### src/rtl/spi_slave_byte_if.sv
// Pin and stream bundle for spi_slave_byte: SPI pins plus the RX/TX valid/ready streams.
// The slave modport is the device side; the master modport is whoever drives the pins and streams.
`timescale 1ns/1ps
interface spi_slave_byte_if #(
  parameter int DATA_W = 8
);
  logic              spi_clk;
  logic              spi_csn;
  logic              spi_mosi;
  logic              spi_miso;
  logic [DATA_W-1:0] rx_data;
  logic              rx_valid;
  logic              rx_ready;
  logic [DATA_W-1:0] tx_data;
  logic              tx_valid;
  logic              tx_ready;
  logic              overrun;
  logic              underrun;

  modport slave (
    input  spi_clk, spi_csn, spi_mosi, rx_ready, tx_data, tx_valid,
    output spi_miso, rx_data, rx_valid, tx_ready, overrun, underrun
  );

  modport master (
    output spi_clk, spi_csn, spi_mosi, rx_ready, tx_data, tx_valid,
    input  spi_miso, rx_data, rx_valid, tx_ready, overrun, underrun
  );
endinterface

### src/rtl/spi_slave_byte.sv
// SPI mode-0 slave: oversampled pins, MOSI deserialised to a valid/ready stream, MISO fed from one.
// Define SPI_SLAVE_RX_FIFO_EN to replace the single RX holding register with a FWFT FIFO.
`timescale 1ns/1ps
module spi_slave_byte #(
  parameter int DATA_W      = 8,
  parameter int SYNC_STAGES = 2,
  parameter int FIFO_DEPTH  = 4
) (
  input  logic               clk,
  input  logic               resetn,
  spi_slave_byte_if.slave    bus
);

  localparam int            CW       = (DATA_W > 1) ? $clog2(DATA_W) : 1;
  localparam logic [CW-1:0] LAST_BIT = CW'(DATA_W - 1);

  if (SYNC_STAGES < 2) begin : g_bad_sync
    $error("spi_slave_byte: SYNC_STAGES must be at least 2");
  end
  if (FIFO_DEPTH < 2 || (FIFO_DEPTH & (FIFO_DEPTH - 1)) != 0) begin : g_bad_depth
    $error("spi_slave_byte: FIFO_DEPTH must be a power of 2, at least 2");
  end

  typedef enum logic {IDLE, ACTIVE} state_t;

  // ---------------------------------------------------------------- pin sync
  logic [SYNC_STAGES-1:0] sclk_sync, csn_sync, mosi_sync;
  logic                   sclk_d, csn_d;
  logic                   sclk_s, csn_s, mosi_s;
  logic                   rise, fall, cs_start;

  // Idle levels are preloaded so reset release never looks like an edge or a select.
  always_ff @(posedge clk or negedge resetn) begin
    if (!resetn) begin
      sclk_sync <= '0;
      csn_sync  <= '1;
      mosi_sync <= '0;
      sclk_d    <= 1'b0;
      csn_d     <= 1'b1;
    end else begin
      // NOTE: non-blocking so each stage samples the previous stage's old value.
      sclk_sync <= {sclk_sync[SYNC_STAGES-2:0], bus.spi_clk};
      csn_sync  <= {csn_sync[SYNC_STAGES-2:0],  bus.spi_csn};
      mosi_sync <= {mosi_sync[SYNC_STAGES-2:0], bus.spi_mosi};
      sclk_d    <= sclk_s;
      csn_d     <= csn_s;
    end
  end

  assign sclk_s   = sclk_sync[SYNC_STAGES-1];
  assign csn_s    = csn_sync[SYNC_STAGES-1];
  assign mosi_s   = mosi_sync[SYNC_STAGES-1];
  assign rise     = sclk_s & ~sclk_d;
  assign fall     = ~sclk_s & sclk_d;
  assign cs_start = csn_d & ~csn_s;

  // ---------------------------------------------------------------- shifter FSM
  state_t            state, state_n;
  logic [CW-1:0]     cnt, cnt_n;
  logic [DATA_W-1:0] rx_shift, rx_shift_n;
  logic [DATA_W-1:0] tx_shift, tx_shift_n;
  logic              word_done, word_done_n;
  logic              rx_push, rx_push_n;
  logic              tx_load;
  logic              miso_q, miso_n;
  logic              tx_ready_q, underrun_q;

  always_ff @(posedge clk or negedge resetn) begin
    if (!resetn) begin
      state      <= IDLE;
      cnt        <= '0;
      rx_shift   <= '0;
      tx_shift   <= '0;
      word_done  <= 1'b0;
      rx_push    <= 1'b0;
      miso_q     <= 1'b0;
      tx_ready_q <= 1'b0;
      underrun_q <= 1'b0;
    end else begin
      state      <= state_n;
      cnt        <= cnt_n;
      rx_shift   <= rx_shift_n;
      tx_shift   <= tx_shift_n;
      word_done  <= word_done_n;
      rx_push    <= rx_push_n;
      miso_q     <= miso_n;
      tx_ready_q <= tx_load & bus.tx_valid;
      underrun_q <= tx_load & ~bus.tx_valid;
    end
  end

  always_comb begin
    // NOTE: every output of this block gets a default first, so no path can infer a latch.
    state_n     = state;
    cnt_n       = cnt;
    rx_shift_n  = rx_shift;
    tx_shift_n  = tx_shift;
    word_done_n = word_done;
    rx_push_n   = 1'b0;
    tx_load     = 1'b0;

    unique case (state)
      IDLE: begin
        // A rise coinciding with cs_start is a protocol violation and is ignored here.
        if (cs_start) begin
          tx_load     = 1'b1;
          state_n     = ACTIVE;
          cnt_n       = '0;
          word_done_n = 1'b0;
        end
      end
      ACTIVE: begin
        if (csn_s) begin
          // Deselect drops any partial word and realigns the bit counter.
          state_n     = IDLE;
          cnt_n       = '0;
          word_done_n = 1'b0;
        end else if (rise) begin
          rx_shift_n = {rx_shift[DATA_W-2:0], mosi_s};
          if (cnt == LAST_BIT) begin
            cnt_n       = '0;
            word_done_n = 1'b1;
            rx_push_n   = 1'b1;
          end else begin
            cnt_n = cnt + 1'b1;
          end
        end else if (fall) begin
          if (word_done) begin
            tx_load     = 1'b1;
            word_done_n = 1'b0;
          end else begin
            tx_shift_n = tx_shift << 1;
          end
        end
      end
      default: state_n = IDLE;
    endcase

    if (tx_load) tx_shift_n = bus.tx_valid ? bus.tx_data : '0;
    miso_n = (state_n == ACTIVE) & tx_shift_n[DATA_W-1];
  end

  assign bus.spi_miso = miso_q;
  assign bus.tx_ready = tx_ready_q;
  assign bus.underrun = underrun_q;

  // ---------------------------------------------------------------- RX storage
  // rx_push arrives one clk after the last synced rise; rx_shift holds the full word then.
  logic rx_pop;
  logic overrun_q;

`ifdef SPI_SLAVE_RX_FIFO_EN
  localparam int AW = $clog2(FIFO_DEPTH);

  logic [DATA_W-1:0] mem [FIFO_DEPTH];
  logic [AW:0]       wr_ptr, rd_ptr;
  logic              empty, full, do_push;

  assign empty   = (wr_ptr == rd_ptr);
  assign full    = (wr_ptr[AW] != rd_ptr[AW]) && (wr_ptr[AW-1:0] == rd_ptr[AW-1:0]);
  assign rx_pop  = ~empty & bus.rx_ready;
  assign do_push = rx_push & (~full | rx_pop);

  always_ff @(posedge clk or negedge resetn) begin
    if (!resetn) begin
      wr_ptr    <= '0;
      rd_ptr    <= '0;
      overrun_q <= 1'b0;
    end else begin
      if (do_push) wr_ptr <= wr_ptr + 1'b1;
      if (rx_pop)  rd_ptr <= rd_ptr + 1'b1;
      overrun_q <= rx_push & full & ~rx_pop;
    end
  end

  // NOTE: storage array has no reset; the pointers alone define which entries are valid.
  always_ff @(posedge clk) begin
    if (do_push) mem[wr_ptr[AW-1:0]] <= rx_shift;
  end

  // Gate the unreset storage so rx_data reads zero whenever nothing is held.
  assign bus.rx_data  = empty ? '0 : mem[rd_ptr[AW-1:0]];
  assign bus.rx_valid = ~empty;
`else
  logic [DATA_W-1:0] rx_data_q;
  logic              rx_valid_q;

  assign rx_pop = rx_valid_q & bus.rx_ready;

  always_ff @(posedge clk or negedge resetn) begin
    if (!resetn) begin
      rx_data_q  <= '0;
      rx_valid_q <= 1'b0;
      overrun_q  <= 1'b0;
    end else begin
      overrun_q <= 1'b0;
      if (rx_push) begin
        // A handshake in the same clk frees the register for the new word.
        if (!rx_valid_q || rx_pop) begin
          rx_data_q  <= rx_shift;
          rx_valid_q <= 1'b1;
        end else begin
          overrun_q <= 1'b1;
        end
      end else if (rx_pop) begin
        rx_valid_q <= 1'b0;
      end
    end
  end

  assign bus.rx_data  = rx_data_q;
  assign bus.rx_valid = rx_valid_q;
`endif

  assign bus.overrun = overrun_q;

endmodule
### src/flat_wrapper.sv
// flat-port wrapper written by rule: the top's interface ports become plain ports
module spi_slave_byte_flat 
#(
  parameter int DATA_W      = 8,
  parameter int SYNC_STAGES = 2,
  parameter int FIFO_DEPTH  = 4
)
  (clk, resetn, bus_spi_clk, bus_spi_csn, bus_spi_mosi, bus_rx_ready, bus_tx_data, bus_tx_valid, bus_spi_miso, bus_rx_data, bus_rx_valid, bus_tx_ready, bus_overrun, bus_underrun);
  spi_slave_byte_if #(.DATA_W(DATA_W)) bus_i ();
  input  logic clk;
  input  logic resetn;
  input wire logic [$bits(bus_i.spi_clk)-1:0] bus_spi_clk;
  input wire logic [$bits(bus_i.spi_csn)-1:0] bus_spi_csn;
  input wire logic [$bits(bus_i.spi_mosi)-1:0] bus_spi_mosi;
  input wire logic [$bits(bus_i.rx_ready)-1:0] bus_rx_ready;
  input wire logic [$bits(bus_i.tx_data)-1:0] bus_tx_data;
  input wire logic [$bits(bus_i.tx_valid)-1:0] bus_tx_valid;
  output wire logic [$bits(bus_i.spi_miso)-1:0] bus_spi_miso;
  output wire logic [$bits(bus_i.rx_data)-1:0] bus_rx_data;
  output wire logic [$bits(bus_i.rx_valid)-1:0] bus_rx_valid;
  output wire logic [$bits(bus_i.tx_ready)-1:0] bus_tx_ready;
  output wire logic [$bits(bus_i.overrun)-1:0] bus_overrun;
  output wire logic [$bits(bus_i.underrun)-1:0] bus_underrun;
  assign bus_i.spi_clk = bus_spi_clk;
  assign bus_i.spi_csn = bus_spi_csn;
  assign bus_i.spi_mosi = bus_spi_mosi;
  assign bus_i.rx_ready = bus_rx_ready;
  assign bus_i.tx_data = bus_tx_data;
  assign bus_i.tx_valid = bus_tx_valid;
  assign bus_spi_miso = bus_i.spi_miso;
  assign bus_rx_data = bus_i.rx_data;
  assign bus_rx_valid = bus_i.rx_valid;
  assign bus_tx_ready = bus_i.tx_ready;
  assign bus_overrun = bus_i.overrun;
  assign bus_underrun = bus_i.underrun;
  spi_slave_byte #(.DATA_W(DATA_W), .SYNC_STAGES(SYNC_STAGES), .FIFO_DEPTH(FIFO_DEPTH)) u_core (.clk(clk), .resetn(resetn), .bus(bus_i));
endmodule
### config.mk
export PLATFORM = asap7
export DESIGN_NAME = spi_slave_byte_flat
export DESIGN_NICKNAME = d
export VERILOG_FILES = /design/src/rtl/spi_slave_byte_if.sv /design/src/rtl/spi_slave_byte.sv /design/src/flat_wrapper.sv
export SDC_FILE = /design/constraint.sdc
export NUM_CORES = 1
export LEC_CHECK = 0
export BUFFER_PORTS_ARGS = -buffer_cell BUFx3_ASAP7_75t_R
export CORE_MARGIN = 1.5
export CORE_UTILIZATION = 30
export CORNER = WC
export CTS_BUF_LIST = BUFx2_ASAP7_75t_R
export DETAILED_ROUTE_END_ITERATION = 7
export GPL_TIMING_DRIVEN = 0
export PLACE_DENSITY = 0.52
export SLEW_MARGIN = 15
export SYNTH_ARGS = -nofsm -noshare
export SYNTH_HDL_FRONTEND = slang
export SYNTH_SLANG_ARGS = --single-unit
### constraint.sdc
# times in ps, capacitances in fF
create_clock -name clk -period 360 [get_ports clk]
set_clock_uncertainty 10 [all_clocks]
set_input_delay 36 -clock clk [delete_from_list [all_inputs] [get_ports clk]]
set_output_delay 36 -clock clk [all_outputs]
set_load 2 [all_outputs]
==> key figures, run 1 <==
STA
  • Setup TNS: -39.3 ps
  • Achievable frequency: roughly 2700 MHz
  • Minimum clock period: 370 ps
  • Period utilization: 1.03
  • Rel. slew slack: 0.692
  • Worst Setup Slack, final: -10.4 ps
  • Final Hold Viols: 0
  • RSZ-0062 raised after global routing: yes
  • Final setup fails: 6
  • Slew Limit Fails: 0
  • Worst slew pin tran: ~99 ps

Pwr
  • Seq pwr share: 0.555
  • Net Sw Power: 0.0000597 W
  • Static leakage: approximately 390 nW
  • Comb pwr share: 0.183
  • Net Sw Frac: 0.316
  • Tot Pwr: 0.000189 W
  • Worst vdd ir: between 1 and 1.5 mV
  • Internal power: roughly 0.00013 W
  • Clk pwr share: 0.262
  • PD cells: 4990 nW/um^2

Cells and area
  • Ratio of cells with drive above 1 in the final layout: 0.437
  • End-of-flow core utilization: 0.434
  • # diodes: 0
  • Fill count: 494
  • Nets: 309
  • Area Growth Syn to Fin: 38.7%
  • Multi-input logic area: 8.89 um^2
  • Reg area: 16.3 um^2

Worst hold path
  • Worst min path class: input port to flip-flop
  • Hold Crit Start: bus_rx_ready

Setup path
  • CP peak stage delay: approximately 120 ps
  • CP startpoint: u_core.state
  • Data arrival, critical path: about 420 ps
  • R2r worst-path depth: 5
  • Kind of end point of the critical path: flip-flop
  • R2R Path End: u_core.bus.spi_miso
  • Launch point of the worst reg-to-reg path: u_core.state
  • CP required: 405 ps
  • Reg-to-reg slack, setup: -10 ps
  • CP Class: flip-flop to flip-flop
  • Critical path endpoint: u_core.bus.spi_miso
  • Slowest CP cell: DFFASRHQNx1
  • CP cell instances: BUFx3, OR5x1, BUFx6f, AOI21x1, AO21x1
  • Type of origin of the critical path: flip-flop
  • Max FO, Critical Path: 7

Routing
  • Pre-antenna DRT Iters: 4
  • DR vias/cell: 5.27
  • Routed len/inst: 1.29 um
  • DRC: 0
  • Total Routed Length: 470 um
  • Starting DRT DRC Count: 55
  • Post-route ant nets: 0
  • Vias: 1912

Global route
  • Gr ovfl total: 0
  • Vias in the first global route: 1810
  • Largest net degree at the start of global routing: 41
  • GR Util All Layers: 0.0398
  • Global-route wire length before repair: 805 um

Clock tree
  • Reg clk slew, reported paths: 58 ps
  • H-tree depth: 2
  • Num CTS Buffers: 5
  • CTS sink count: 43
  • CTS tree: done
  • CTS max path bufs: 2
  • Clock latency on the worst-skew pair: around 80 ps
  • CTS root buffer: BUFx2

Placed design
  • Pre-CTS setup slack: -25.3 ps
  • Post-DP HPWL: 318 um
  • # port buffers: 27
  • Gp weighted congestion: 0.499

Floorplanning
  • FP Rows: 34
  • Full die area: around 160 um^2
  • Core outline area: 87.2 um^2
  • Initial Util: 0.313
  • Top-Level Pins: 28
  • Die extent in y: 12.5 um
  • Die span in x: between 10 and 15 um

Yosys
  • Number of synthesized register bits: 43
  • Main synth FF type: DFFASRHQNx1
  • Mapped Area: 27.3 um^2
  • Unique cell type count in the Yosys netlist: 25
  • Complex-gate fraction of the synthesized area: 0.175
  • Adder-cell area share of the yosys netlist: 0
  • Simple-Gate Fraction of Synth Area: 0.149
  • Cells after Synth: 170
  • Sequential share of the synthesized area: 0.597
  • Area share of xor/xnor cells in the synthesized design: 0
  • Async SR Flop Fraction: 1.00
  • Yosys Warn Count: 1
  • Largest family of logic cells by synthesized area: compound AO/OA/AOI/OAI gates
  • Syn_area_per_cell: 0.161 um^2

Outcome
  • Failing checks: setup timing
  • Status: finished, violations left

Job
  • Reported max-cap violation count: 0
-- layout by cell type, fill, tap and decap left out --
master and instances:
OR3x1 3, BUFx2 54, DFFASRHQNx1 43, AND2x2 12
AO21x2 1, OR2x2 1, AO22x2 1, OA31x2 1
AO32x1 1, TIEHIx1 43, OA21x2 12, AOI21x1 9
OAI21x1 1, BUFx6f 5, OR5x1 1, AND4x1 2
INVx1 31, NAND2x1 11, AO21x1 7, AND3x1 3
INVx2 3, OA211x2 2, BUFx3 29, NAND2x2 1
INVx3 1, NOR2x1 9, AO221x2 6, AND5x1 2
-- layout make-up --
cell class / instances / share of cell area
clock buffers: 7 / 0.0135
multi-input cells: 86 / 0.235
repair buffers: 75 / 0.159
flip-flops and latches: 43 / 0.430
clock inverters: 1 / 0.00154
tie cells: 43 / 0.0497
plain buffers: 6 / 0.0173
well taps: 68 / 0.0524
inverters: 34 / 0.0408
-- power by group through the flow --
stage | Clock [W] | Combinational, W | Sequential [W]
floorplan | 0 | 0.0000199 | 0.000106
global placement | 0 | 0.0000267 | 0.000108
detailed placement | 0 | 0.0000270 | 0.000108
CTS | 0.0000517 | 0.0000331 | 0.000105
global route | 0.0000552 | 0.0000370 | 0.000106
finish | 0.0000495 | 0.0000346 | 0.000105
-- cells in the mapped netlist, types with 3 or more instances --
library cell  instances  area, um^2
AO221x2               6       0.962
INVx1                31        1.36
DFFASRHQNx1          43        16.3
AND2x2               12        1.05
OR3x1                 3       0.262
NAND2x1              12        1.05
NOR2x1                9       0.787
BUFx2                 4       0.292
AOI21x1               9        1.05
OA21x2               12        1.22
AND3x1                3       0.262
AO21x1                8       0.700
-- worst min path at each step --
stage	end	slack, ps	depth (start not counted)
2_1_floorplan	u_core.csn_d	-17	0
3_3_place_gp	u_core.mosi_sync[0]	31	1
3_5_place_dp	u_core.csn_sync[0]	31	1
4_1_cts	u_core.tx_shift[4]	0.4	3
5_1_grt	u_core.csn_sync[0]	4	4
6_report	u_core.bus.overrun	12	5
-- kinds of logic (layout without fill, tap and decap cells) --
family / Yosys count / after routing
AOI/OAI and AO/OA: 41 / 41
DFF: 43 / 43
other: 1 / 43
and+or+nand+nor: 45 / 45
buffers and inverters: 40 / 123
-- sequential cells by signal, summed over array words and instances (netlist names), 2 cells and up --
register / flops
u_core.mosi_sync: 2
u_core.rx_shift: 8
u_core.sclk_sync: 2
u_core.bus.rx_data: 8
u_core.cnt: 3
u_core.tx_shift: 8
u_core.csn_sync: 2
-- worst max-delay path: cells and delay by family, from the launching register on --
family / cells / cell delay [ps]
AOI/OAI and AO/OA: 2 / 53
buffers and inverters: 2 / 83
and+or+nand+nor: 1 / 74
DFF: 1 / 125
-- through the flow --
stage,area (um^2),cells,hold WS (ps)
after CTS,37.0,352,0.446
after floorplan,29.1,212,-16.8
after global placement,33.5,307,30.6
after detailed placement,33.5,307,30.7
final,37.9,363,11.7
after global routing,37.9,363,3.83
-- layer usage --
| layer | global-route usage | up-vias | part of all wire | routed length [um] |
|---|---|---|---|---|
| M1 | - | 751 | - | - |
| M2 | 0.0878 | 1072 | 0.40 | 190 |
| M3 | 0.0774 | 69 | 0.48 | 226 |
| M4 | 0.0148 | 20 | 0.064 | 30 |
| M5 | 0.0155 | 0 | 0.047 | 22 |
| M6 | 0 | 0 | 0 | 0 |
| M7 | 0 | - | 0 | 0 |
-- what timing repair did --
item / in CTS / in global routing
hold endpoints to repair: 56 / 6
pin swaps: 2 / 1
endpoints found under the setup margin: 15 / 12
setup buffers: 8 / 5
hold buffers: 29 / 6
No activity file was read; power rests on OpenSTA's default activity.
==> inputs of run 2 (changes only) <==
REMOVE_ABC_BUFFERS = 1   (was not set)
SLEW_MARGIN = 0   (was 15)
==> key figures, run 2 (same netlist as run 1, synthesis figures left out) <==
Outcome
  • Status: finished, violations left
  • Failing checks: setup timing

STA
  • Slew Limit Fails: 0
  • RSZ-0062 raised after global routing: yes
  • Final setup fails: 3
  • Final hold slack: 12.1 ps
  • Achievable frequency: 2730 MHz
  • Period utilization: 1.02
  • Minimum clock period: 367 ps
  • Rel. slew slack: 0.578
  • Setup TNS: -17.4 ps
  • Worst Setup Slack, final: -6.73 ps
  • Worst slew pin tran: 135 ps
  • Final Hold Viols: 0

Worst hold path
  • Hold Path End: u_core.sclk_sync[0]
  • Hold Crit Depth: 4
  • Hold Crit Start: bus_spi_clk
  • Worst min path class: input port to flip-flop

Setup path
  • Kind of end point of the critical path: flip-flop
  • CP Class: flip-flop to flip-flop
  • Reg-to-reg slack, setup: -7 ps
  • Slowest CP cell: DFFASRHQNx1
  • CP cell instances: BUFx3, OR5x2, AOI21x1, AO21x1
  • Launch point of the worst reg-to-reg path: u_core.state
  • CP required: between 400 and 500 ps
  • Data arrival, critical path: slightly above 400 ps
  • CP peak stage delay: 122 ps
  • Max FO, Critical Path: 7
  • R2r worst-path depth: 4
  • Type of origin of the critical path: flip-flop
  • R2R Path End: u_core.bus.spi_miso

Clock tree
  • CTS sink count: 43
  • CTS max path bufs: 2
  • Reg clk slew, reported paths: 57 ps
  • CTS root buffer: BUFx2
  • Clock latency on the worst-skew pair: about 80 ps
  • H-tree depth: 2
  • Num CTS Buffers: 5
  • CTS tree: done

Placed design
  • Placed Area: between 30 and 40 um^2
  • Pre-CTS setup slack: -45.2 ps
  • # port buffers: 27
  • Dpl cells: 301
  • Gp weighted congestion: ~0.49
  • Post-DP HPWL: ~300 um

Cells and area
  • Multi-input logic area: 8.98 um^2
  • Area Growth Syn to Fin: 35.1%
  • Cell area after layout: 36.9 um^2
  • Commonest non-fill, non-tap cells in the layout: BUFx2, DFFASRHQNx1, TIEHIx1, INVx1, BUFx3
  • Most common cell after layout, fill and taps aside: BUFx2
  • Ratio of cells with drive above 1 in the final layout: 0.423
  • Reg area: 16.3 um^2
  • # diodes: 0
  • Nets: 299
  • Fin cells: ~350
  • Fill count: 499

Routing
  • Routed len/inst: ~1.3 um
  • Pre-antenna DRT Iters: 3
  • DR vias/cell: 5.10
  • Post-route ant nets: 0
  • Total Routed Length: around 450 um
  • DRC: 0
  • Starting DRT DRC Count: 23
  • Vias: about 1800

Floorplanning
  • FP Rows: 34
  • Die extent in y: 12.5 um
  • Die span in x: 12.5 um
  • Top-Level Pins: 28
  • Full die area: around 160 um^2
  • Initial Util: 0.313
  • Core outline area: between 80 and 90 um^2

Pwr
  • Worst vdd ir: around 1.4 mV
  • Static leakage: ~360 nW
  • PD cells: 5040 nW/um^2

Global route
  • Gr ovfl total: 0
  • Vias in the first global route: 1705
  • GR Util All Layers: 0.0371
  • Global-route wire length before repair: around 750 um
  • Largest net degree at the start of global routing: 41

Job
  • Reported max-cap violation count: 0
## run 2: changes by cell type in the layout (fill, tap and decap cells not counted)
cell,delta
AND3x1,-1
AND3x4,+1
AND4x1,-1
AND4x2,+1
BUFx2,-8
BUFx3,+1
BUFx6f,-4
INVx2,-1
INVx3,+1
NAND2x1,+1
NAND2x2,-1
OR5x1,-1
OR5x2,+1
## run 2: stage by stage
stage	util	total power [W]
final	0.423	0.000186
after global routing	0.423	0.000195
after CTS	0.417	0.000188
after detailed placement	0.377	0.000134
after global placement	0.377	0.000134
after floorplan	-	0.000126
## run 2: power breakdown
group	switching, W	internal, W
sequential	0.0000104	0.0000942
clock	0.0000336	0.0000142
combinational	0.0000152	0.0000180
total	0.0000593	0.000126
## run 2: worst max path at each step
stage                          endpoint                from  slack, ps  cells past startpoint
floorplan            u_core.tx_shift[7]  u_core.csn_sync[1]        -10                      4
global placement     u_core.tx_shift[7]  u_core.csn_sync[1]        -40                      4
detailed placement   u_core.tx_shift[7]  u_core.csn_sync[1]        -45                      4
CTS                 u_core.bus.spi_miso        u_core.state         -8                      4
global route        u_core.bus.spi_miso        u_core.state        -20                      4
finish              u_core.bus.spi_miso        u_core.state         -7                      4
## run 2: area by class of cell
cell class | count | area share
Tie cell | 43 | 0.0510
Clock inverter | 1 | 0.00198
Clock buffer | 6 | 0.0119
Tap cell | 68 | 0.0538
Inverter | 34 | 0.0419
Multi-Input combinational cell | 86 | 0.243
Sequential cell | 43 | 0.442
Timing Repair Buffer | 71 | 0.154
## run 2: critical path, delay by kind of cell (launching register included)
kind	cells	cell delay, ps
buffers and inverters	1	43
AOI/OAI and AO/OA	2	61
and+or+nand+nor	1	104
DFF	1	122
## run 2: routing by layer
metal	vias up	routed length [um]	global-route usage
M2	993	176	0.0749
M1	730	-	-
M6	0	0	0
M7	-	0	0
M4	21	26	0.0158
M5	0	19	0.0147
M3	50	227	0.0762
## run 2: repair_timing
action / CTS / global route
hold endpoints to repair: 56 / 6
setup endpoints to repair: 21 / 11
setup buffers: 8 / 1
hold buffers: 29 / 6
pin swaps: 6 / 6
